`src/rtl/cpu_ctrl_pkg.sv`:
```
// Shared definitions for the multicycle control path: FSM states, opcodes,
// instruction classes, one-hot ALU class codes and PC source encodings.
// Imported by mc_opdecode and mc_control.
package cpu_ctrl_pkg;

  typedef enum logic [2:0] {
    ST_FETCH  = 3'd0,
    ST_DECODE = 3'd1,
    ST_EXEC   = 3'd2,
    ST_MEM    = 3'd3,
    ST_WB     = 3'd4,
    ST_HALT   = 3'd5
  } state_e;

  // Instruction class produced by the opcode decoder.
  typedef enum logic [3:0] {
    CLS_RTYPE   = 4'd0,
    CLS_LW      = 4'd1,
    CLS_SW      = 4'd2,
    CLS_ADDI    = 4'd3,
    CLS_SLTI    = 4'd4,
    CLS_BEQ     = 4'd5,
    CLS_BNE     = 4'd6,
    CLS_JMP     = 4'd7,
    CLS_HALT    = 4'd8,
    CLS_ILLEGAL = 4'd9
  } instr_cls_e;

  // Opcodes (R-type is the whole 00xxx block).
  localparam logic [4:0] OP_LW   = 5'b01000;
  localparam logic [4:0] OP_SW   = 5'b01001;
  localparam logic [4:0] OP_ADDI = 5'b01010;
  localparam logic [4:0] OP_SLTI = 5'b01011;
  localparam logic [4:0] OP_BEQ  = 5'b10000;
  localparam logic [4:0] OP_BNE  = 5'b10001;
  localparam logic [4:0] OP_JMP  = 5'b11000;
  localparam logic [4:0] OP_HALT = 5'b11111;

  // One-hot ALU class seen by the ALU-control decoder.
  localparam logic [4:0] ALU_FUNCT = 5'b00001;
  localparam logic [4:0] ALU_ADD   = 5'b00010;
  localparam logic [4:0] ALU_SUB   = 5'b00100;
  localparam logic [4:0] ALU_SLT   = 5'b01000;
  localparam logic [4:0] ALU_CMP   = 5'b10000;

  // PC source select.
  localparam logic [1:0] PC_PLUS1  = 2'd0;
  localparam logic [1:0] PC_BRANCH = 2'd1;
  localparam logic [1:0] PC_JUMP   = 2'd2;

endpackage

```
`src/rtl/mc_opdecode.sv`:
```
// Opcode-to-instruction-class decoder with an illegal-opcode flag.
// Latency: purely combinational. Backpressure: none.
// Ports: op_code_i (5-bit opcode), cls_o (instruction class), illegal_o (undefined opcode).
module mc_opdecode
  import cpu_ctrl_pkg::*;
(
  input  logic [4:0] op_code_i,
  output instr_cls_e cls_o,
  output logic       illegal_o
);

  always_comb begin
    cls_o     = CLS_ILLEGAL;
    illegal_o = 1'b0;
    casez (op_code_i)
      5'b00???: cls_o = CLS_RTYPE;
      OP_LW:    cls_o = CLS_LW;
      OP_SW:    cls_o = CLS_SW;
      OP_ADDI:  cls_o = CLS_ADDI;
      OP_SLTI:  cls_o = CLS_SLTI;
      OP_BEQ:   cls_o = CLS_BEQ;
      OP_BNE:   cls_o = CLS_BNE;
      OP_JMP:   cls_o = CLS_JMP;
      OP_HALT:  cls_o = CLS_HALT;
      default: begin
        cls_o     = CLS_ILLEGAL;
        illegal_o = 1'b1;
      end
    endcase
  end

endmodule

```
`src/rtl/mc_control.sv`:
```
// Multicycle sequencing controller: FETCH/DECODE/EXEC/MEM/WB/HALT plus retired-instruction counter.
// Latency: strobes are combinational from state/op_code/zero; 2..5 cycles per instruction with mem_ready high.
// Backpressure: FETCH and MEM hold mem_req (and mem_we) until mem_ready; mem_ready ignored elsewhere.
// Ports: clk/reset (sync, active-high); op_code, zero, mem_ready in; memory, PC, IR, ALU and
// register-file strobes out; illegal pulse, halted flag and retired count for observability.
module mc_control
  import cpu_ctrl_pkg::*;
#(
  parameter int CNT_W = 16
) (
  input  logic             clk,
  input  logic             reset,
  input  logic [4:0]       op_code,
  input  logic             zero,
  input  logic             mem_ready,
  output logic             mem_req,
  output logic             mem_we,
  output logic             mem_addr_sel,
  output logic             ir_we,
  output logic             pc_we,
  output logic [1:0]       pc_src,
  output logic             alu_src_b,
  output logic [4:0]       alu_code,
  output logic             reg_we,
  output logic             reg_dst_mem,
  output logic             illegal,
  output logic             halted,
  output logic [CNT_W-1:0] retired
);

  state_e           state_q, state_d;
  logic [CNT_W-1:0] retired_q, retired_d;
  instr_cls_e       cls;
  logic             dec_illegal;
  logic             retire;
  logic             br_taken;

  mc_opdecode u_opdecode (
    .op_code_i (op_code),
    .cls_o     (cls),
    .illegal_o (dec_illegal)
  );

  // BEQ branches on zero, BNE on not-zero.
  assign br_taken = (cls == CLS_BEQ) ? zero : ~zero;

  always_comb begin
    state_d      = state_q;
    retire       = 1'b0;
    mem_req      = 1'b0;
    mem_we       = 1'b0;
    mem_addr_sel = 1'b0;
    ir_we        = 1'b0;
    pc_we        = 1'b0;
    pc_src       = PC_PLUS1;
    alu_src_b    = 1'b0;
    alu_code     = ALU_ADD;
    reg_we       = 1'b0;
    reg_dst_mem  = 1'b0;
    illegal      = 1'b0;
    halted       = 1'b0;

    case (state_q)
      ST_FETCH: begin
        mem_req = 1'b1;
        if (mem_ready) begin
          ir_we   = 1'b1;
          pc_we   = 1'b1;
          state_d = ST_DECODE;
        end
      end

      ST_DECODE: begin
        case (cls)
          CLS_JMP: begin
            pc_we   = 1'b1;
            pc_src  = PC_JUMP;
            retire  = 1'b1;
            state_d = ST_FETCH;
          end
          CLS_HALT: begin
            retire  = 1'b1;
            state_d = ST_HALT;
          end
          CLS_ILLEGAL: begin
            illegal = dec_illegal;
            state_d = ST_FETCH;
          end
          default: state_d = ST_EXEC;
        endcase
      end

      ST_EXEC: begin
        case (cls)
          CLS_RTYPE: begin
            alu_code = ALU_FUNCT;
            state_d  = ST_WB;
          end
          CLS_LW, CLS_SW: begin
            alu_src_b = 1'b1;
            state_d   = ST_MEM;
          end
          CLS_ADDI: begin
            alu_src_b = 1'b1;
            state_d   = ST_WB;
          end
          CLS_SLTI: begin
            alu_code  = ALU_SLT;
            alu_src_b = 1'b1;
            state_d   = ST_WB;
          end
          CLS_BEQ, CLS_BNE: begin
            alu_code = ALU_CMP;
            pc_we    = br_taken;
            pc_src   = br_taken ? PC_BRANCH : PC_PLUS1;
            retire   = 1'b1;
            state_d  = ST_FETCH;
          end
          // JMP/HALT/illegal never reach EXEC; recover to FETCH if op_code glitches.
          default: state_d = ST_FETCH;
        endcase
      end

      ST_MEM: begin
        mem_req      = 1'b1;
        mem_addr_sel = 1'b1;
        mem_we       = (cls == CLS_SW);
        if (mem_ready) begin
          if (cls == CLS_SW) begin
            retire  = 1'b1;
            state_d = ST_FETCH;
          end else begin
            state_d = ST_WB;
          end
        end
      end

      ST_WB: begin
        reg_we      = 1'b1;
        reg_dst_mem = (cls == CLS_LW);
        retire      = 1'b1;
        state_d     = ST_FETCH;
      end

      ST_HALT: halted = 1'b1;

      default: state_d = ST_FETCH;
    endcase

    // Reset silences every strobe in the same cycle, before the state register is cleared.
    if (reset) begin
      state_d      = ST_FETCH;
      retire       = 1'b0;
      mem_req      = 1'b0;
      mem_we       = 1'b0;
      mem_addr_sel = 1'b0;
      ir_we        = 1'b0;
      pc_we        = 1'b0;
      pc_src       = PC_PLUS1;
      alu_src_b    = 1'b0;
      alu_code     = ALU_ADD;
      reg_we       = 1'b0;
      reg_dst_mem  = 1'b0;
      illegal      = 1'b0;
      halted       = 1'b0;
    end
  end

  // Counter wraps naturally at 2^CNT_W.
  assign retired_d = retire ? retired_q + {{(CNT_W-1){1'b0}}, 1'b1} : retired_q;

  always_ff @(posedge clk) begin
    if (reset) begin
      state_q   <= ST_FETCH;
      retired_q <= '0;
    end else begin
      state_q   <= state_d;
      retired_q <= retired_d;
    end
  end

  assign retired = retired_q;

endmodule
```
`config.mk`:
```
export PLATFORM = ihp-sg13g2
export DESIGN_NAME = mc_control
export DESIGN_NICKNAME = d
export VERILOG_FILES = /design/src/rtl/cpu_ctrl_pkg.sv /design/src/rtl/mc_opdecode.sv /design/src/rtl/mc_control.sv
export SDC_FILE = /design/constraint.sdc
export NUM_CORES = 1
export LEC_CHECK = 0
export ABC_AREA = 0
export BUFFER_PORTS_ARGS = -buffer_cell sg13g2_buf_4
export CORE_MARGIN = 24
export CORE_UTILIZATION = 45
export DETAILED_ROUTE_END_ITERATION = 8
export PLACE_DENSITY = 0.76
export SLEW_MARGIN = 20
export SYNTH_ARGS = -nofsm -noshare
export SYNTH_HDL_FRONTEND = slang
export SYNTH_SLANG_ARGS = --single-unit
```
`constraint.sdc`:
```
create_clock -name clk -period 1.2 [get_ports clk]
set_input_delay 0.12 -clock clk [delete_from_list [all_inputs] [get_ports clk]]
set_output_delay 0.12 -clock clk [all_outputs]
set_load 0.005 [all_outputs]
```
Word level (Yosys, flattened, before mapping)
Cells that the tools add are included.
{"block": "totals", "elab_cells": 89, "reg_bits": 19, "input_bits": 9}
{"block": "classes", "n_reduce_logical": 12, "bitwise_logic": 2, "mux": 48, "add_sub_neg": 1, "eq_ne": 24}
{"cell": "$pmux 4 s9", "n": 1}
{"cell": "$mux 1", "n": 33}
{"cell": "$eq 5x4->1 const B", "n": 4}
{"cell": "$eq 5x5->1 const B", "n": 4}
{"cell": "$add 16x1->16 const B", "n": 1}
{"cell": "$eq 4x3->1 const B", "n": 4}
{"cell": "$pmux 3 s5", "n": 1}
{"cell": "$pmux 5 s3", "n": 1}
{"cell": "$pmux 3 s2", "n": 2}
{"cell": "$mux 5", "n": 2}
{"cell": "$reduce_or 2->1", "n": 5}
{"cell": "$mux 3", "n": 3}
{"cell": "$reduce_or 9->1", "n": 1}
{"cell": "$eq 4x2->1 const B", "n": 2}
{"cell": "$eq 4x4->1 const B", "n": 2}
{"cell": "$eq 3x2->1 const B", "n": 2}
{"cell": "$eq 3x3->1 const B", "n": 2}
{"cell": "$eq 4x1->1 const B", "n": 1}
{"cell": "$logic_not 4->1", "n": 1}
{"cell": "$mux 2", "n": 2}
{"cell": "$ne 2x2->1 const B", "n": 2}
{"cell": "$pmux 1 s4", "n": 1}
{"cell": "$pmux 2 s2", "n": 1}
{"cell": "$reduce_or 4->1", "n": 1}
{"cell": "other kinds (7)", "n": 8}

Logic depth before layout (Yosys ltp)
Gate-level depths: netlist of the first run.
{"block": "logic_depth", "ltp_word": 8, "depth_mapped": 8}

Cells and area by module
From an unflattened synthesis of the first run, not the netlist that was laid out.
{"block": "hier_totals", "cells_unflattened": 232, "hier_area_um2": 3069.8}
{"mod": "mc_control", "n_inst": 1, "seq_area_each_um2": 930.8, "area_each_um2": 2801.3, "cells_each": 205}
{"mod": "mc_opdecode", "n_inst": 1, "seq_area_each_um2": 0.0, "area_each_um2": 268.5, "cells_each": 27}

Worst setup path after synthesis of the first run
No wires, ideal clock.
{"block": "synth_timing", "path_type": "register to register", "startpoint": "register retired_q[2], in the netlist retired[2]", "endpoint": "register retired_q[8], in the netlist retired[8]", "path_stages_with_launch": 7, "period_less_slack_ps": 1038, "slack_ps": 162, "arrival_ps": 917, "setup_ps": 122, "cell_sequence": "dfrbpq_1 > and4_1 > and2_1 > buf_8 > nand4_1 > a21oi_1 > mux2_1"}
{"block": "synth_via", "elab_chain_len": 1}
{"item": "from (decl)", "line_no": "mc_control.sv:32", "source": "logic [CNT_W-1:0] retired_q, retired_d;"}
{"item": "from (signal assigned)", "line_no": "mc_control.sv:178", "source": "retired_q <= retired_d;"}
{"item": "$add 16x1->16", "line_no": "mc_control.sv:170", "source": "assign retired_d = retire ? retired_q + {{(CNT_W-1){1'b0}}, 1'b1} : retired_q;"}
No other way between the ends.
A chain may end at the register's enable or synchronous reset.

Worst setup path after layout of the first run
{"block": "layout_timing", "startpoint": "register retired_q[4], in the netlist retired[4]", "endpoint": "register retired_q[8], in the netlist retired[8]"}
Same word-level chain as after synthesis.

==> flow_metrics.tcl, run 1 <==
set metrics [dict create \
    drt-initial-drc-count 88 \
    vias 1542 \
    first_pass_iters 4 \
    end_kind "register" \
    clk_pin_slew_ps 40 \
    p_comb_frac 0.138 \
    slowest_delay_ps 180 \
    start_kind "register" \
    drv_fanout 0 \
    required_ps 1270 \
    switching_share 0.192 \
    area_delta_synth_final_pct 33.2 \
    cts_tree "done" \
    dp_hpwl_um 4740 \
    drc_errors 0 \
    layout-drive-gt1-share 0.299 \
    slew_headroom 0.933 \
    crit_cells 6 \
    grt_overflow_total 0 \
    yosys_warnings 1 \
    core_um2 5910 \
    r2r_start "retired[4]" \
    nets 281 \
    hp-class "in2reg" \
    finalSetupTns_ps 0 \
    die_y_um 126 \
    cp_max_fo 7 \
    seq_power_share 0.642 \
    worstReg2RegEnd "retired[8]" \
    synth_ff_type "dfrbpq_1" \
    synthCells 189 \
    finalCritPeriodShare 0.977 \
    numCtsBuffers 5 \
    final-max-slew-violation-count 0 \
    crit_chain "and4_1 > and2_1 > buf_8 > nand4_1 > a21oi_1 > mux2_1" \
    slowest_stage "dfrbpq_1" \
    status "finished, final reports clean" \
    antenna_found_initial 0 \
    die_width_um 126 \
    cts_max_path_buffers 2 \
    avgSynthCellArea_um2 14.7 \
    vias_per_cell 5.69 \
    critical_path_class "reg2reg" \
    hold_path_depth 3 \
    hold_end "state_q[1]" \
    period_needed_ps 1170 \
    num_io_pins 42 \
    arrival_ps 1250 \
    grt_pass1_vias 1551 \
    num_tap_cells 0 \
    r2r_slack_ps 30 \
    ant_nets 0 \
    n_antenna_cell 0 \
    startpoint "retired[4]" \
    nFillCells 333 \
    fmax_mhz 853 \
    rows 20 \
    cts_hold_buf 0 \
    initial_utilization 0.469 \
    cts-root-buf "buf_4" \
    critical_path_buf_inv_count 1 \
    powerDensity_nw_per_um2 371 \
    cap_violations 0 \
    cpLargestDelayFamily "simple AND/OR/NAND/NOR gates" \
    die_area_um2 16000 \
    p_clk_frac 0.221 \
    track_usage 0.0511 \
    p_int_w 0.00111 \
    wirelength_um 6080 \
    hold_violations 0 \
    cts_sinks 19 \
    hp-start "reset" \
    insertion_delay_ps 190 \
    wl_per_cell_um 22.4 \
    grt_pass1_wl_um 9300 \
    place.gp.congestion 0.534 \
    tightest_slew_ps 168 \
    port_buffers 40 \
    ys_types 35 \
    p_switching_w 0.000263 \
    fin_cells 271 \
    setup_violations 0 \
    synth_seq_cells 19 \
    htreeDepth 2 \
    grt_max_degree 9 \
    placed_cells 261 \
    cellLeakagePower_nw 159 \
    ir_worst_vdd_mv 4.59 \
    syn_area_um2 2770 \
    fin_skew_ps 4.85 \
    worstRegToRegCells 6 \
    ys_seq_area_frac 0.336 \
]
-- per-layer routing --
metal,share of wire,routed length [um],track usage,vias to the layer above
Metal1,-,-,-,813
Metal2,0.57,3490,0.135,690
Metal3,0.41,2470,0.0762,36
Metal4,0.017,102,0,3
Metal5,0.00099,6,0,-
-- metrics by stage --
stage                     power (W)  instance area (um2)  hold WS (ps)   util  setup WS (ps)
final                       0.00137                 3690           189  0.625           27.2
after global routing        0.00142                 3690           201  0.625          -23.5
after detailed placement    0.00106                 3500           383  0.592           27.1
after floorplan             0.00100                 2900           267      -            162
after global placement      0.00106                 3500           371  0.592           41.0
after CTS                   0.00136                 3630           197  0.613          0.504
-- power by group through the flow --
stage | registers, W | logic, W | clock network [W]
after floorplan | 0.000880 | 0.000120 | 0
after global placement | 0.000887 | 0.000169 | 0
after detailed placement | 0.000887 | 0.000170 | 0
after CTS | 0.000877 | 0.000176 | 0.000310
after global routing | 0.000880 | 0.000209 | 0.000330
final | 0.000879 | 0.000189 | 0.000303
-- layout by cell type, fill, tap and decap left out, types with 2 or more instances in the layout --
cell,instances
nand4_1,6
nor2b_2,2
or2_1,3
buf_8,2
nand2b_1,3
mux2_1,15
a22oi_1,3
nor2_1,23
inv_1,4
nor3_2,2
o21ai_1,6
buf_4,48
nor2_2,3
nand2_2,2
nor2b_1,17
nor4_2,2
tiehi,19
and3_1,4
and4_1,3
nand3_1,12
dfrbpq_1,16
a21oi_2,11
a21oi_1,9
or3_1,2
buf_2,4
dfrbpq_2,3
buf_1,23
a21o_1,2
nand2_1,10
and2_1,5
-- synth_stat cells, drive strengths merged, types with 2 or more instances --
cell type	count	area share
buf	13	0.077
nand2b	3	0.0098
nand2	12	0.031
nor2b	19	0.065
and2	5	0.016
and3	4	0.018
nand3	12	0.039
mux2	15	0.098
nor3	3	0.0098
and4	4	0.021
a21o	2	0.0092
or2	3	0.0098
nor2	26	0.071
o21ai	6	0.020
a22oi	3	0.012
nand4	6	0.024
nor4	2	0.0079
a21oi	20	0.083
inv	4	0.0085
or3	2	0.0092
dfrbpq	19	0.34
-- area by class of cell --
| cell class | instances | area [um2] | area share |
|---|---|---|---|
| Tie cell | 20 | 145 | 0.0393 |
| Clock inverter | 1 | 5.44 | 0.00147 |
| Timing Repair Buffer | 72 | 875 | 0.237 |
| Sequential cell | 19 | 936 | 0.253 |
| Inverter | 4 | 23.6 | 0.00639 |
| Clock buffer | 5 | 72.6 | 0.0196 |
| Multi-Input combinational cell | 150 | 1640 | 0.443 |
-- timing repair --
action / in CTS / in global routing
endpoints found under the hold margin: 0 / 0
setup endpoints to repair: 5 / 11
pin swaps: 2 / 4
gates resized for setup: 6 / 11
setup buffers: 1 / 3
-- how the worst max path moves through the flow --
stage                  endpoint  slack, ps
finish               retired[8]         30
global route         retired[8]        -20
CTS                 alu_code[1]        0.5
detailed placement  retired[14]         30
global placement    retired[14]         40
floorplan            retired[8]        160
-- cell families after synthesis --
logic type	Yosys count	share of synthesized area
other	2	0.00524
buffers and inverters	18	0.0903
muxes	15	0.0982
DFF	19	0.336
xor gates and xnor gates	1	0.00524
and+or+nand+nor	102	0.336
AOI/OAI and AO/OA	32	0.129
-- registers in the layout (all words and copies together) (netlist names) --
name	count
state_q	3
retired	16
-- worst reg2reg max path, stage delays in order (launching register included) --
cell and delay [ps]:
dfrbpq_1 180, and4_1 180, and2_1 150, buf_8 110
nand4_1 140, a21oi_1 130, mux2_1 180
Note: power is estimated with default switching activity, not from simulation.
==> inputs of run 2 (changes only) <==
- PLACE_DENSITY: 0.76 -> 0.75
- SYNTH_HIERARCHICAL: default -> 1
==> flow_metrics.tcl, run 2 <==
set metrics [dict create \
    r2r_slack_ps 0 \
    synth_seq_cells 19 \
    final_area_um2 4950 \
    htreeDepth 2 \
    clk_pin_slew_ps 40 \
    cts_tree "done" \
    num_tap_cells 0 \
    antenna_found_initial 0 \
    cp_max_fo 8 \
    ys_types 34 \
    synthTopCellsByCount "nor2_1, dfrbpq_1, inv_1, a21oi_1, nor2b_1" \
    cellLeakagePower_nw 148 \
    layout-drive-gt1-share 0.330 \
    critical_path_buf_inv_count 5 \
    cts_sinks 19 \
    violations "negative setup slack" \
    post_dp_cell_area_um2 4150 \
    die_area_um2 17100 \
    arrival_ps 1460 \
    hp-class "in2reg" \
    hold_end "state_q[0]" \
    grt_pass1_wl_um 12600 \
    cts_max_path_buffers 2 \
    die_y_um 131 \
    synth_top_cell_area_share 0.303 \
    syn_area_um2 3070 \
    n_antenna_cell 0 \
    die_width_um 131 \
    layout_commonest_cell "buf_1" \
    place.gp.congestion 0.493 \
    first_pass_iters 4 \
    area_delta_synth_final_pct 61.3 \
    end_kind "register" \
    grt_max_degree 9 \
    synth_area_leader_cell "dfrbpq_1" \
    r2r_start "state_q[0]" \
    final_cell_mix "buf_1, buf_4, nor2_1" \
    drv_fanout 0 \
    cts_hold_buf 0 \
    setup_slack_ps -196 \
    grt_overflow_total 0 \
    finalCritPeriodShare 1.16 \
    synth_area_leaders "dfrbpq_1, mux2_1, nor2_1" \
    insertion_delay_ps 190 \
    setup_violations 26 \
    rsz0062_at_grt "true" \
    avgSynthCellArea_um2 13.2 \
    nFillCells 269 \
    ys_seq_area_frac 0.303 \
    hp-start "mem_ready" \
    required_ps 1270 \
    placed_cells 342 \
    final-max-slew-violation-count 0 \
    worstRegToRegCells 8 \
    synthCells 232 \
    cpLargestDelayFamily "compound AO/OA/AOI/OAI gates" \
    track_usage 0.0626 \
    synth_compound_area_frac 0.151 \
    drc_errors 0 \
    worstReg2RegEnd "retired[2]" \
    critical_path_class "in2reg" \
    rows 21 \
    start_kind "input pin" \
    slew_headroom 0.885 \
    vias_per_cell 5.86 \
    slowest_delay_ps 180 \
    core_um2 6550 \
    vias 2185 \
    ant_nets 0 \
    crit_chain "buf_16 > buf_1 > or3_1 > a21oi_2 > buf_1 > buf_1 > nand3b_1 > o21ai_1 > a22oi_1 > buf_8 > a21oi_2 > mux2_1" \
    ir_worst_vdd_mv 4.51 \
    hold_path_depth 5 \
    crit_path_frequent_cell "buf_1" \
    wirelength_um 8900 \
    drt-initial-drc-count 187 \
    cap_violations 0 \
    startpoint "op_code[1]" \
    finalSetupTns_ps -3580 \
    port_buffers 40 \
    num_io_pins 42 \
    nets 383 \
    fmax_mhz 716 \
    powerDensity_nw_per_um2 343 \
    slowest_stage "or3_1" \
    grt_pass1_vias 2071 \
    fin_cells 373 \
    status "finished, violations left" \
    synth_comb_area_leader "simple AND/OR/NAND/NOR gates" \
    hold_violations 0 \
    synth_mux_area_frac 0.0827 \
    yosysMostFrequentCell "nor2_1" \
    cts-root-buf "buf_4" \
    largest_register_ffs 16 \
    dp_hpwl_um 5770 \
    yosys.area_share.simple 0.344 \
    numCtsBuffers 5 \
    period_needed_ps 1400 \
    synth-xor-area-share 0.0142 \
    tightest_slew_ps 289 \
    synth_ff_type "dfrbpq_1" \
    fin_skew_ps 5.97 \
    wl_per_cell_um 23.9 \
    initial_utilization 0.468 \
    yosys_warnings 4 \
]
## run 2: cell types whose count changed in the layout (fill, tap and decap cells not counted), sizes merged, moves of 3 or more
cell	change
buf	+61
inv	+15
nor2	+8
nor4	+8
nand3	-6
a21oi	+4
o21ai	+4
nor3	+3
## run 2: how the worst max path moves through the flow
stage	cells past startpoint	to	slack (ps)
2_1_floorplan	11	retired[15]	-230
3_3_place_gp	11	retired[1]	-300
3_5_place_dp	10	retired[2]	-340
4_1_cts	11	retired[10]	-90
5_1_grt	9	pc_we	-270
6_report	12	retired[2]	-200
## run 2: layout make-up
cell class                      instances  area, um2  area share
Clock buffer                            5       72.6      0.0147
Clock inverter                          1       5.44     0.00110
Inverter                               19        111      0.0224
Multi-Input combinational cell        176       2030       0.411
Sequential cell                        19        936       0.189
Tie cell                               20        145      0.0293
Timing Repair Buffer                  133       1650       0.333
## run 2: where the power goes
part | internal (W) | switching (W) | total, W
combinational | 0.000247 | 0.000256 | 0.000504
clock | 0.000155 | 0.000139 | 0.000295
sequential | 0.000884 | 0.0000161 | 0.000900
## run 2: layer usage
metal / vias up / track usage / wire length, um
Metal1: 1079 / - / -
Metal5: - / 0 / 11
Metal3: 123 / 0.0884 / 3310
Metal4: 2 / 0 / 806
Metal2: 981 / 0.172 / 4770
## run 2: cell families after synthesis
group / Yosys count
flip-flops: 19
other: 2
buffers and inverters: 35
AND/OR/NAND/NOR: 115
AO/OA/AOI/OAI: 44
multiplexers: 14
XOR/XNOR: 3
## run 2: repair_timing
item                       4_1_cts  5_1_grt
setup buffers                   13       16
pin swaps                       19       32
resized for setup               40       43
setup endpoints to repair       27       32
hold endpoints to repair         0        0
## run 2: through the flow
| stage | total power [W] | setup WS, ps | util | hold slack (ps) |
|---|---|---|---|---|
| floorplan | 0.00111 | -233 | - | 288 |
| global placement | 0.00125 | -302 | 0.633 | 369 |
| detailed placement | 0.00126 | -344 | 0.633 | 373 |
| CTS | 0.00160 | -85.8 | 0.703 | 242 |
| global route | 0.00177 | -268 | 0.756 | 277 |
| finish | 0.00170 | -196 | 0.756 | 265 |
## run 2: worst register-to-register path, stage delays in order (launching register included)
cell      delay, ps
dfrbpq_2        200
buf_8            80
buf_2            80
buf_1            70
and4_1          130
a22oi_1         140
buf_8           140
a21oi_2          80
mux2_1          170
==> inputs of run 3 (changes only) <==
- clock period: 1.2 -> 1.6 ns (I/O delays scaled with it)
==> flow_metrics.tcl, run 3 (synthesis gave the netlist of run 2 again) <==
set metrics [dict create \
    status "finished, final reports clean" \
    ir_worst_vdd_mv 3.80 \
    fin_skew_ps 8.14 \
    drc_errors 0 \
    rows 21 \
    vias 1689 \
    track_usage 0.0508 \
    slew_headroom 0.892 \
    ant_nets 0 \
    p_total_w 0.00113 \
    drt-initial-drc-count 139 \
    nets 322 \
    vias_per_cell 5.41 \
    cts-root-buf "buf_4" \
    wirelength_um 6310 \
    insertion_delay_ps 190 \
    num_tap_cells 0 \
    worstRegToRegCells 8 \
    arrival_ps 1370 \
    start_kind "input pin" \
    port_buffers 40 \
    wl_per_cell_um 20.2 \
    largest_register_ffs 16 \
    hold_path_depth 4 \
    num_io_pins 42 \
    cp_max_fo 8 \
    r2r_start "state_q[1]" \
    area_delta_synth_final_pct 27.7 \
    powerDensity_nw_per_um2 288 \
    layout-drive-gt1-share 0.205 \
    period_needed_ps 1530 \
    n_antenna_cell 0 \
    grt_pass1_vias 1671 \
    htreeDepth 2 \
    final-max-slew-violation-count 0 \
    r2r_slack_ps 230 \
    cts_max_path_buffers 2 \
    grt_pass1_wl_um 10300 \
    place.gp.congestion 0.489 \
    cap_violations 0 \
    end_kind "primary output" \
    drv_fanout 0 \
    numCtsBuffers 5 \
    setup_violations 0 \
    hold_end "state_q[0]" \
    die_y_um 131 \
    core_um2 6550 \
    clk_pin_slew_ps 40 \
    utilization 0.598 \
    cellLeakagePower_nw 184 \
    slowest_delay_ps 170 \
    required_ps 1440 \
    hp-class "in2reg" \
    tightest_slew_ps 270 \
    dp_hpwl_um 5200 \
    crit_chain "buf_4 > and4_1 > a21o_1 > a22oi_1 > buf_2 > buf_2 > nand2_1 > nor4_2 > or3_1 > buf_4" \
    cts_tree "done" \
    finalSetupTns_ps 0 \
    final_cell_mix "buf_4, nor2_1, buf_1" \
    first_pass_iters 4 \
    finalCritPeriodShare 0.953 \
    grt_overflow_total 0 \
    cts_sinks 19 \
    die_area_um2 17100 \
    fmax_mhz 656 \
    hp-start "mem_ready" \
    layout_commonest_cell "buf_4" \
    grt_max_degree 9 \
    initial_utilization 0.468 \
    die_width_um 131 \
    post_dp_cell_area_um2 3820 \
    hold_violations 0 \
    slowest_stage "a22oi_1" \
    cts_hold_buf 0 \
    worstReg2RegEnd "retired[1]" \
    antenna_found_initial 0 \
    critical_path_class "in2out" \
    final_area_um2 3920 \
]
## run 3: cell types whose count changed in the layout (fill, tap and decap cells not counted), moves of 6 or more
cell | before | now
buf_1 | 66 | 25
a21oi_1 | 4 | 18
a21oi_2 | 20 | 6
buf_8 | 13 | 0
buf_2 | 14 | 6
buf_4 | 40 | 46
nor4_1 | 2 | 8
nor4_2 | 8 | 2
## run 3: routing by layer
| layer | vias up | wire length [um] | track usage | part of all wire |
|---|---|---|---|---|
| Metal1 | 949 | - | - | - |
| Metal2 | 707 | 3460 | 0.130 | 0.55 |
| Metal5 | - | 15 | 0 | 0.0024 |
| Metal4 | 4 | 118 | 0 | 0.019 |
| Metal3 | 29 | 2720 | 0.0788 | 0.43 |
## run 3: per-stage QoR
| step | setup slack [ps] | hold slack [ps] | cells |
|---|---|---|---|
| after global routing | -31.8 | 319 | 312 |
| after floorplan | 56.5 | 328 | 250 |
| after global placement | -7.78 | 373 | 305 |
| after detailed placement | -63.0 | 379 | 305 |
| final | 74.8 | 265 | 312 |
| after CTS | 13.9 | 265 | 311 |
## run 3: repair_timing
item,CTS,global route
setup buffers,0,1
gates resized for setup,0,5
hold endpoints to repair,0,0
setup endpoints to repair,0,4
## run 3: final cells by class
type / instances / area, um2
fill: 380 / 2630
multi-input combinational: 176 / 1830
sequential: 19 / 931
timing repair buffer: 72 / 831
tie: 20 / 145
inverter: 19 / 103
clock buffer: 5 / 72.6
clock inverter: 1 / 5.44
## run 3: where the power goes
| part | total (W) | switching (W) | internal, W |
|---|---|---|---|
| combinational | 0.000228 | 0.000129 | 0.0000984 |
| clock | 0.000224 | 0.000107 | 0.000117 |
| sequential | 0.000676 | 0.0000155 | 0.000661 |
| total | 0.00113 | 0.000252 | 0.000876 |
## run 3: worst max path at each step
stage,to,slack (ps),startpoint
floorplan,retired[14],60,op_code[4]
global placement,retired[8],-8,op_code[4]
detailed placement,retired[7],-60,op_code[4]
CTS,pc_we,10,op_code[4]
global route,pc_we,-30,op_code[3]
finish,pc_we,70,op_code[3]
## run 3: critical path, delay by kind of cell
kind                   cells  cell delay (ps)
buffers and inverters      4              420
AO/OA/AOI/OAI              2              280
AND/OR/NAND/NOR            4              500
